$ cat config.mk
export PLATFORM = ihp-sg13g2
export DESIGN_NAME = serial_subtractor
export DESIGN_NICKNAME = d
export VERILOG_FILES = /design/src/rtl/serial_arith_pkg.sv /design/src/rtl/full_subtractor.sv /design/src/rtl/serial_subtractor.sv
export SDC_FILE = /design/constraint.sdc
export NUM_CORES = 1
export LEC_CHECK = 0
export BUFFER_PORTS_ARGS = -buffer_cell sg13g2_buf_1
export CELL_PAD_IN_SITES_DETAIL_PLACEMENT = 1
export CELL_PAD_IN_SITES_GLOBAL_PLACEMENT = 1
export CORE_ASPECT_RATIO = 0.9
export CORE_MARGIN = 20
export CORE_UTILIZATION = 50
export CTS_BUF_LIST = sg13g2_buf_4 sg13g2_buf_8
export CTS_CLUSTER_SIZE = 4
export DETAILED_ROUTE_END_ITERATION = 10
export PLACE_DENSITY_LB_ADDON = 0.1
export SYNTH_ARGS = -nofsm -noshare
export SYNTH_HDL_FRONTEND = slang
export SYNTH_HIERARCHICAL = 1
export SYNTH_SLANG_ARGS = --single-unit
export TNS_END_PERCENT = 1
$ cat constraint.sdc
create_clock -name clk -period 2.6 [get_ports clk]
set_input_delay 0.78 -clock clk [delete_from_list [all_inputs] [get_ports clk]]
set_output_delay 0.78 -clock clk [all_outputs]
set_load 0.02 [all_outputs]
$ cat src/rtl/serial_arith_pkg.sv
// serial_arith_pkg: shared FSM encoding and sizing helpers for the serial subtractor
package serial_arith_pkg;
    localparam logic [1:0] ST_IDLE = 2'd0;
    localparam logic [1:0] ST_RUN  = 2'd1;
    localparam logic [1:0] ST_DONE = 2'd2;

    typedef enum logic [1:0] {IDLE = ST_IDLE, RUN = ST_RUN, DONE = ST_DONE} state_t;

    function automatic int slices(input int w, input int b);
        return w / b;
    endfunction

    function automatic int cnt_width(input int n);
        return n <= 1 ? 1 : $clog2(n);
    endfunction

    function automatic bit split_ok(input int w, input int b);
        return b > 0 && w % b == 0;
    endfunction
endpackage

$ cat src/rtl/full_subtractor.sv
// full_subtractor: 1-bit x - y - bi with borrow-out
module full_subtractor (
    input  logic x,
    input  logic y,
    input  logic bi,
    output logic d,
    output logic bo
);
    assign d  = x ^ y ^ bi;
    assign bo = (~x & y) | (~(x ^ y) & bi);
endmodule

$ cat src/rtl/serial_subtractor.sv
// serial_subtractor: multi-cycle a-b-bin (or b-a-bin), BITS_PER_CYCLE bits per clock, LSB slice first
module serial_subtractor
    import serial_arith_pkg::*;
#(
    parameter int WIDTH          = 8,
    parameter int BITS_PER_CYCLE = 1
) (
    input  logic             clk,
    input  logic             rst,
    input  logic             start,
    input  logic [WIDTH-1:0] a,
    input  logic [WIDTH-1:0] b,
    input  logic             bin,
    input  logic             swap,
    output logic             busy,
    output logic             done,
    output logic [WIDTH-1:0] diff,
    output logic             bout,
    output logic             zero
);
    localparam int N  = slices(WIDTH, BITS_PER_CYCLE);
    localparam int CW = cnt_width(N);

    if (!split_ok(WIDTH, BITS_PER_CYCLE)) begin : g_bad_split
        $error("serial_subtractor: BITS_PER_CYCLE must divide WIDTH");
    end

    state_t                    state;
    logic [WIDTH-1:0]          xs, ys, rs, rs_next;
    logic                      br, last;
    logic [CW-1:0]             cnt;
    logic [BITS_PER_CYCLE-1:0] ds;
    logic [BITS_PER_CYCLE:0]   bc;

    assign bc[0] = br;

    for (genvar i = 0; i < BITS_PER_CYCLE; i++) begin : g_fs
        full_subtractor u_fs (.x(xs[i]), .y(ys[i]), .bi(bc[i]), .d(ds[i]), .bo(bc[i+1]));
    end

    // result enters at the top so the first (LSB) slice ends up at bit 0 after N shifts
    assign rs_next = (rs >> BITS_PER_CYCLE) | (WIDTH'(ds) << (WIDTH - BITS_PER_CYCLE));
    assign last    = cnt == CW'(N - 1);
    assign busy    = state == RUN;
    assign done    = state == DONE;

    always_ff @(posedge clk) begin
        if (rst) begin
            state <= IDLE;
            xs    <= '0;
            ys    <= '0;
            rs    <= '0;
            br    <= 1'b0;
            cnt   <= '0;
            diff  <= '0;
            bout  <= 1'b0;
            zero  <= 1'b0;
        end else if (state != RUN) begin
            state <= start ? RUN : IDLE;
            if (start) begin
                xs  <= swap ? b : a;
                ys  <= swap ? a : b;
                br  <= bin;
                cnt <= '0;
            end
        end else begin
            xs  <= xs >> BITS_PER_CYCLE;
            ys  <= ys >> BITS_PER_CYCLE;
            rs  <= rs_next;
            br  <= bc[BITS_PER_CYCLE];
            cnt <= cnt + 1'b1;
            if (last) begin
                state <= DONE;
                diff  <= rs_next;
                bout  <= bc[BITS_PER_CYCLE];
                zero  <= rs_next == '0 && !bc[BITS_PER_CYCLE];
            end
        end
    end
endmodule

==> run summary, run 1 <==
status: finished clean
core area: 6750 sq um
DR pass1 iterations: 4
Inserted Diodes: 0
Netlist cell types: 21
average routed wire per standard cell: 23.1 microns
post-detail-place hpwl: 5380 microns
worst vdd ir: 1.42 mV
final RePlAce weighted congestion: 0.483
Mean Syn Cell Area: 16.3 sq um
Max Slew Vio Count: 0
Initial Utilization: 0.536
Inserted Clock Buffers: 9
later-pin clock latency in the skew report: 0.22 ns
Area contributors post-synth: dfrbpq_1 (53%), a21oi_1 (10%), a21o_1 (8.1%), nand2_1 (5.8%), nor2b_1 (4.3%)
nets: 330
Yosys warnings: 4
post-synth top area cell: dfrbpq_1
H-tree Lvls: 3
crit-path max FO: 8
Post-Route Setup TNS: 0 ns
register area: 1910 sq um
Total Routed Length: 7130 microns
Reg clk slew, reported paths: 0.04 ns
MaxCap Viol Count: 0
clock skew: 0.00396 ns
fin crit share: 0.685
sequential fraction of the synthesis area: 0.528
Design Area, Final: 4300 sq um
pwr dens: 283 nW/um^2
Highest Signal Layer: Metal4
count of cells resized by post-cts repair: 0
die area: 15600 sq um
data arrival time of the worst path: 1.00 ns
Placement Cell Area: 4160 sq um
Congestion Overflow GR: 0
Longest Clk Path Bufs: 2
Syn Std Cell Area: 3620 sq um
routed wl Metal3: 2660 microns
drc violations: 0
TAP cells: 0
fmax: 0.562 GHz
initial antenna violation count: 0
chip height: 121 microns
DR iter-0 viols: 70
static leakage: 133 nW
synthesized flop and latch total: 39
Hold Worst Slack: 0.303 ns
min cycle time layout: 1.78 ns
Tot Pwr: 1.22 mW
largest net degree at the start of global routing: 9
Hold WC Path Type: reg2reg
I/O Buffers: 32
RSZ-0062 raised after global routing: false
Filler Cells Inserted: 483
reg2reg setup slack: 1.28 ns
Synth top area share: 0.528
post-synthesis instance total: 222
cts hold-fix bufs: 0
Critical Path End Type: primary output
P&R area growth vs syn: 18.9%
most frequent cells in the layout: buf_1 (53), a21oi_1 (41), dfrbpq_1 (39), tiehi (39), nand2_1 (29)
hold depth: 2
Worst R2R Path Depth: 6
CP required: 1.82 ns
row count: 20
leading cell type in the layout, fill and taps excluded: buf_1
footprint of the multi-input gates: 1570 sq um
IO Pins: 33
Die W: 130 microns
via count: 1707
final hold violation count: 0
CTS tree: built
Via density: 5.54
Setup-failing EPs final: 0
vias in the first global route: 1800
Metal4 Routed Length: 120 microns
pins over their fanout limit: 0
Post CTS Setup Buffer Count: 0
root buffer cell: buf_4
Worst Setup Start Kind: register
Worst slew margin: 0.871
clock sinks: 39
first-pass GRT wire length: 11600 microns
Metal2 wire length: 4350 microns
layout cell share with drive strength beyond 1: 0.0357
remaining antenna violation count: 0
total global-route track usage: 0.0666
measured slew at the worst slew-check pin: 0.324 ns
Setup CP Type: reg2out
[path summary, 6_finish.rpt]
| kind | from | end |
|---|---|---|
| worst min register to register | ys[7] | ys[6] |
| worst max register to register | state[1] | rs[4] |
| worst max-delay path | state[1] | busy |
| worst min-delay path | ys[7] | ys[6] |
[synth_stat cells]
cell	number
nor4_1	1
a21oi_1	41
buf_1	12
nand3b_1	1
xnor2_1	2
inv_1	3
nor2_1	7
dfrbpq_1	39
nor2_2	1
tiehi	1
mux2_1	3
buf_2	3
nor3_1	8
nand2b_1	2
nor2b_1	17
nand4_1	2
nor4_2	1
a21o_1	23
nand2_1	29
and2_1	10
o21ai_1	16
[flip-flops by register name (all words and copies together), names as in the netlist]
signal,cells
ys,8
state,2
bout,1
br,1
rs,7
zero,1
xs,8
cnt,3
diff,8
[area by class of cell]
class,instances,share of cell area
Clock inverter,1,0.00127
Inverter,3,0.00380
Clock buffer,9,0.0304
Tie cell,39,0.0659
Sequential cell,39,0.444
Timing Repair Buffer,53,0.0895
Multi-Input combinational cell,164,0.365
[report_power, final]
part / switching (mW) / internal [mW]
clock: 0.137 / 0.128
combinational: 0.0640 / 0.0391
sequential: 0.0101 / 0.838
[cells by family after synthesis]
logic type,after synthesis,share of synthesized area
other,1,0.00201
flip-flops,39,0.528
XOR/XNOR,2,0.00803
AO/OA/AOI/OAI,80,0.224
AND/OR/NAND/NOR,79,0.187
buffers and inverters,18,0.0361
multiplexers,3,0.0151
[per-stage QoR]
step	cells	setup WS, ns	util
after CTS	308	0.810	0.637
after global routing	308	0.728	0.637
after global placement	298	0.956	0.617
after detailed placement	298	0.886	0.617
final	308	0.820	0.637
after floorplan	260	1.15	-
[critical path, cell delays in order (launching register included)]
cell,delay (ns)
dfrbpq_1,0.19
nand2b_1,0.18
inv_1,0.23
buf_1,0.18
[per-layer routing]
| layer | vias up | track usage |
|---|---|---|
| Metal3 | 24 | 0.0881 |
| Metal4 | 0 | 0.000945 |
| Metal5 | - | 0 |
| Metal2 | 757 | 0.195 |
| Metal1 | 926 | - |
Note: power is estimated with default switching activity, not from simulation.
==> run 2, diff against run 1 <==
- CORE_UTILIZATION: 50 -> 46
- clock period: 2.6 -> 1.8 ns (I/O delays scaled with it)
==> run 2 against run 1 <==
Effect of this change: clock power rose by 42%; power rose by 44%; wire length fell by 3.0%; critical path depth is the same; core utilization fell by 5.4 points; register-to-register slack worse by 0.72 ns; non-clock buffer count rose by 1; cell area increased by 0.17%; highest routed layer unchanged; clock skew about the same; clock-buffer cell count stayed put.
==> run summary, run 2 (synthesis gave the netlist of run 1 again) <==
Die W: 133 microns (+2.9%)
H-tree Lvls: 3 (unchanged)
measured slew at the worst slew-check pin: 0.316 ns (-0.00846 ns)
Clk network pwr share: 0.216 (-0.002)
Setup-failing EPs final: 0 (unchanged)
post-detail-place hpwl: 5500 microns (+2.2%)
Largest regs: diff (8), xs (8), ys (8)
internal power: 1.45 mW (+44%)
Inserted Diodes: 0 (unchanged)
chip height: 124 microns (+2.8%)
DR iter-0 viols: 49 (-30%)
P_sw: 295 uW (+40%)
vias in the first global route: 1829 (+1.6%)
total global-route track usage: 0.0624 (-0.00425)
CP required: 1.26 ns (-0.56 ns)
sw frac: 0.169 (-0.00446)
RSZ-0062 raised after global routing: false
Congestion Overflow GR: 0 (unchanged)
clock sinks: 39 (unchanged)
Post-Route Setup TNS: 0 ns (unchanged)
count of cells resized by post-cts repair: 0 (unchanged)
data arrival time of the worst path: 0.88 ns (-0.12 ns)
final RePlAce weighted congestion: 0.479 (-0.68%)
Metal4 Routed Length: 8 microns (-93%)
most frequent cells in the layout: buf_1 (54), a21oi_1 (41), dfrbpq_1 (39), tiehi (39), nand2_1 (29)
largest net degree at the start of global routing: 9 (unchanged)
die area: 16600 sq um (+5.9%)
fin crit share: 0.790
Setup CP Type: reg2out
Total Routed Length: 6920 microns (-3.0%)
worst vdd ir: 2.54 mV (+79%)
final hold violation count: 0 (unchanged)
Post CTS Setup Buffer Count: 0 (unchanged)
pins over their fanout limit: 0 (unchanged)
hold depth: 2 (unchanged)
Metal2 wire length: 4250 microns (-2.4%)
Worst slew margin: 0.874 (+0.00338)
Max Slew Vio Count: 0 (unchanged)
row count: 21 (+5.0%)
Core Util, Final: 0.582 (-0.0544)
CTS tree: built
reg2reg setup slack: 0.56 ns (-0.72 ns)
Placed Instances: 299 (+0.34%)
root buffer cell: buf_4
DR pass1 iterations: 3 (-1)
Worst Setup Start Kind: register
remaining antenna violation count: 0 (unchanged)
r2r startpoint: state[0]
Critical Path End Type: primary output
layout cell share with drive strength beyond 1: 0.0356 (-0.000116)
later-pin clock latency in the skew report: 0.23 ns (about the same)
status: finished clean
nets: 331 (+0.30%)
clock skew: 0.00388 ns (-0.0000755 ns)
core area: 7390 sq um (+9.5%)
Longest Clk Path Bufs: 2 (unchanged)
Initial Utilization: 0.489 (-0.0466)
cts hold-fix bufs: 0 (unchanged)
routed wl Metal3: 2660 microns (about the same)
CP endpoint: busy
leading cell type in the layout, fill and taps excluded: buf_1
Via density: 5.28 (-4.6%)
initial antenna violation count: 0 (unchanged)
first-pass GRT wire length: 11600 microns (-0.56%)
Hold WC Path Type: reg2reg
P&R area growth vs syn: 19.1%
I/O Buffers: 32 (unchanged)
MaxCap Viol Count: 0 (unchanged)
worst setup path startpoint: state[0]
pwr dens: 406 nW/um^2 (+43%)
drc violations: 0 (unchanged)
crit-path max FO: 6 (-2)
IO Pins: 33 (unchanged)
Reg clk slew, reported paths: 0.04 ns (about the same)
combinational share of power: 0.083 (-0.002)
static leakage: 180 nW (+35%)
Inserted Clock Buffers: 9 (unchanged)
TAP cells: 0 (unchanged)
Non-Filler Instances: 309 (+0.32%)
via count: 1633 (-4.3%)
average routed wire per standard cell: 22.4 microns (-3.3%)
sequential power share: 0.701 (+0.004)
min cycle time layout: 1.42 ns
reg-to-reg endpoint: xs[4]
fmax: 0.703 GHz
Worst R2R Path Depth: 6 (unchanged)
==> run 2: cell types whose count changed in the layout (fill, tap and decap cells not counted) <==
cell | previous run | this run
buf_1 | 53 | 54
==> run 2: worst min path at each step <==
| stage | end | start | slack (ns) |
|---|---|---|---|
| 2_1_floorplan | xs[6] | xs[7] | 0.28 |
| 3_3_place_gp | ys[6] | ys[7] | 0.29 |
| 3_5_place_dp | ys[2] | ys[3] | 0.29 |
| 4_1_cts | ys[2] | ys[3] | 0.30 |
| 5_1_grt | diff[2] | diff[2] | 0.31 |
| 6_report | xs[5] | xs[6] | 0.31 |
==> run 2: through the flow <==
stage               setup WS [ns]  hold WS (ns)  cell area [sq um]  power [mW]
floorplan                   0.595         0.276               3890        1.34
global placement            0.498         0.288               4170        1.38
detailed placement          0.455         0.290               4170        1.38
CTS                         0.348         0.303               4310        1.76
global route                0.273         0.312               4310        1.81
finish                      0.378         0.307               4310        1.75
==> run 2: area by class of cell <==
cell class | instances | area [sq um]
repair buffers | 54 | 392
flip-flops and latches | 39 | 1910
fillers | 511 | 3090
clock buffers | 9 | 131
clock inverters | 1 | 5.44
inverters | 3 | 16.3
tie cells | 39 | 283
multi-input cells | 164 | 1570
==> run 2: worst max-delay path: stages (launching register included) <==
cell and delay (ns):
dfrbpq_1 0.20, nand2b_1 0.13, inv_1 0.16, buf_1 0.16
==> run 2: power groups by stage <==
| stage | clock, mW | combinational [mW] | sequential [mW] |
|---|---|---|---|
| final | 0.377 | 0.144 | 1.23 |
| after detailed placement | 0 | 0.143 | 1.24 |
| after floorplan | 0 | 0.102 | 1.23 |
| after global routing | 0.423 | 0.165 | 1.23 |
| after CTS | 0.389 | 0.144 | 1.23 |
| after global placement | 0 | 0.138 | 1.24 |
==> run 2: layer usage <==
| metal | vias up | global-route usage | part of all wire |
|---|---|---|---|
| Metal2 | 705 | 0.171 | 0.61 |
| Metal5 | - | 0 | 0 |
| Metal3 | 2 | 0.0887 | 0.38 |
| Metal4 | 0 | 0 | 0.0012 |
| Metal1 | 926 | - | - |
==> run 3, diff against run 2 <==
- CORE_UTILIZATION: 46 -> 42
- clock period: 1.8 -> 1.2 ns (I/O delays scaled with it)
==> run 3 against run 2 <==
Effect of this change: clock power increased by 48%; largest power group unchanged; sequential share of layout area shrank 0.99 points; first-iteration DRC count is 24% higher; largest cell class unchanged; global-route usage decreased by 0.56 points; register-to-register slack lost 0.44 ns.
==> run summary, run 3 (synthesis gave the netlist of run 1 again) <==
status: finished clean
Inserted Clock Buffers: 9 (unchanged)
Max Slew Vio Count: 0 (unchanged)
MaxCap Viol Count: 0 (unchanged)
TAP cells: 0 (unchanged)
fin crit share: 0.921
routed wl Metal3: 2770 microns (+4.0%)
nets: 339 (+2.4%)
worst setup path startpoint: state[0]
static leakage: 216 nW (+20%)
P&R area growth vs syn: 21.8%
Worst slew margin: 0.916 (+0.0417)
pwr dens: 595 nW/um^2 (+47%)
final hold violation count: 0 (unchanged)
vias in the first global route: 1917 (+4.8%)
drc violations: 0 (unchanged)
Total Routed Length: 6650 microns (-3.8%)
Filler Cells Inserted: 576 (+13%)
later-pin clock latency in the skew report: 0.23 ns (about the same)
first-pass GRT wire length: 11200 microns (-2.9%)
pins over their fanout limit: 0 (unchanged)
data arrival time of the worst path: 0.75 ns (-0.13 ns)
measured slew at the worst slew-check pin: 0.211 ns (-0.104 ns)
Post-Route Setup TNS: 0 ns (unchanged)
Reg clk slew, reported paths: 0.04 ns (about the same)
root buffer cell: buf_4
worst vdd ir: 3.18 mV (+25%)
initial antenna violation count: 0 (unchanged)
die area: 17600 sq um (+6.5%)
IO Pins: 33 (unchanged)
clock sinks: 39 (unchanged)
Die W: 138 microns (+3.3%)
core area: 8100 sq um (+9.6%)
Inserted Diodes: 0 (unchanged)
Congestion Overflow GR: 0 (unchanged)
Critical Path End Type: primary output
leading cell type in the layout, fill and taps excluded: buf_1
Setup CP Type: reg2out
Post CTS Setup Buffer Count: 0 (unchanged)
min cycle time layout: 1.11 ns
Initial Utilization: 0.446 (-0.0429)
Largest regs: diff (8), xs (8), ys (8)
post-detail-place hpwl: 5320 microns (-3.2%)
via count: 1698 (+4.0%)
Metal4 Routed Length: 49 microns (+510%)
H-tree Lvls: 3 (unchanged)
Metal2 wire length: 3840 microns (-9.7%)
r2r startpoint: ys[0]
DR iter-0 viols: 61 (+24%)
Core Util, Final: 0.543 (-0.0390)
total global-route track usage: 0.0567 (-0.00564)
most frequent cells in the layout: buf_1 (57), a21oi_1 (41), dfrbpq_1 (39), tiehi (39), nand2_1 (29)
CP required: 0.84 ns (-0.42 ns)
I/O Buffers: 32 (unchanged)
Via density: 5.36 (+1.4%)
Highest Signal Layer: Metal4
final RePlAce weighted congestion: 0.491 (+2.4%)
clock skew: 0.00351 ns (-0.000367 ns)
footprint of the multi-input gates: 1570 sq um (unchanged)
largest net degree at the start of global routing: 9 (unchanged)
Longest Clk Path Bufs: 2 (unchanged)
layout cell share with drive strength beyond 1: 0.0536 (+0.0180)
Hold WC Path Type: reg2reg
Setup-failing EPs final: 0 (unchanged)
RSZ-0062 raised after global routing: false
crit-path max FO: 7 (+1)
average routed wire per standard cell: 21.0 microns (-6.3%)
Worst Hold Launch: xs[3]
row count: 22 (+4.8%)
register area: 1910 sq um (unchanged)
remaining antenna violation count: 0 (unchanged)
fmax: 0.905 GHz
CTS tree: built
chip height: 128 microns (+3.2%)
Worst Setup Start Kind: register
DR pass1 iterations: 4 (+1)
run 3: changes by cell type in the layout (fill, tap and decap cells not counted):
cell,delta
buf_2,+3
buf_8,+2
inv_2,+1
inv_1,-1
buf_1,+3
run 3: final cells by class:
class	instances	area share
flip-flops and latches	39	0.434
inverters	3	0.00412
repair buffers	62	0.111
clock buffers	9	0.0297
clock inverters	1	0.00124
multi-input cells	164	0.356
tie cells	39	0.0643
run 3: per-stage QoR:
| stage | cells | cell area (sq um) | power (mW) | worst slack [ns] | hold WS (ns) |
|---|---|---|---|---|---|
| floorplan | 260 | 3890 | 2.00 | 0.175 | 0.276 |
| global placement | 307 | 4260 | 2.08 | 0.130 | 0.288 |
| detailed placement | 307 | 4260 | 2.08 | 0.0873 | 0.288 |
| CTS | 317 | 4400 | 2.65 | 0.0511 | 0.301 |
| global route | 317 | 4400 | 2.73 | 0.000592 | 0.309 |
| finish | 317 | 4400 | 2.62 | 0.0944 | 0.297 |
run 3: timing repair:
item | in CTS | in global routing
hold buffers | 0 | 0
resized for setup | 1 | 1
hold endpoints to repair | 0 | 0
endpoints found under the setup margin | 1 | 1
run 3: power by group:
group	internal [mW]	switching [mW]	total, mW
Clock	0.277	0.282	0.559
Combinational	0.0950	0.131	0.226
Sequential	1.82	0.0208	1.84
Total	2.19	0.434	2.62
run 3: worst paths after layout:
path | endpoint | slack (ns) | cells after the start
setup / recovery | busy | 0.09 | 3
hold / removal | xs[2] | 0.30 | 2
setup reg to reg | zero | 0.12 | 5
hold reg to reg | xs[2] | 0.30 | 2
run 3: critical path, cell delays in order, from the launching register on:
cell and delay [ns]:
dfrbpq_1 0.20, nand2b_1 0.09, inv_2 0.10, buf_2 0.12
run 3: layer usage:
layer | track usage | up-vias
Metal1 | - | 944
Metal2 | 0.149 | 744
Metal3 | 0.0866 | 10
Metal4 | 0 | 0
Metal5 | 0 | -
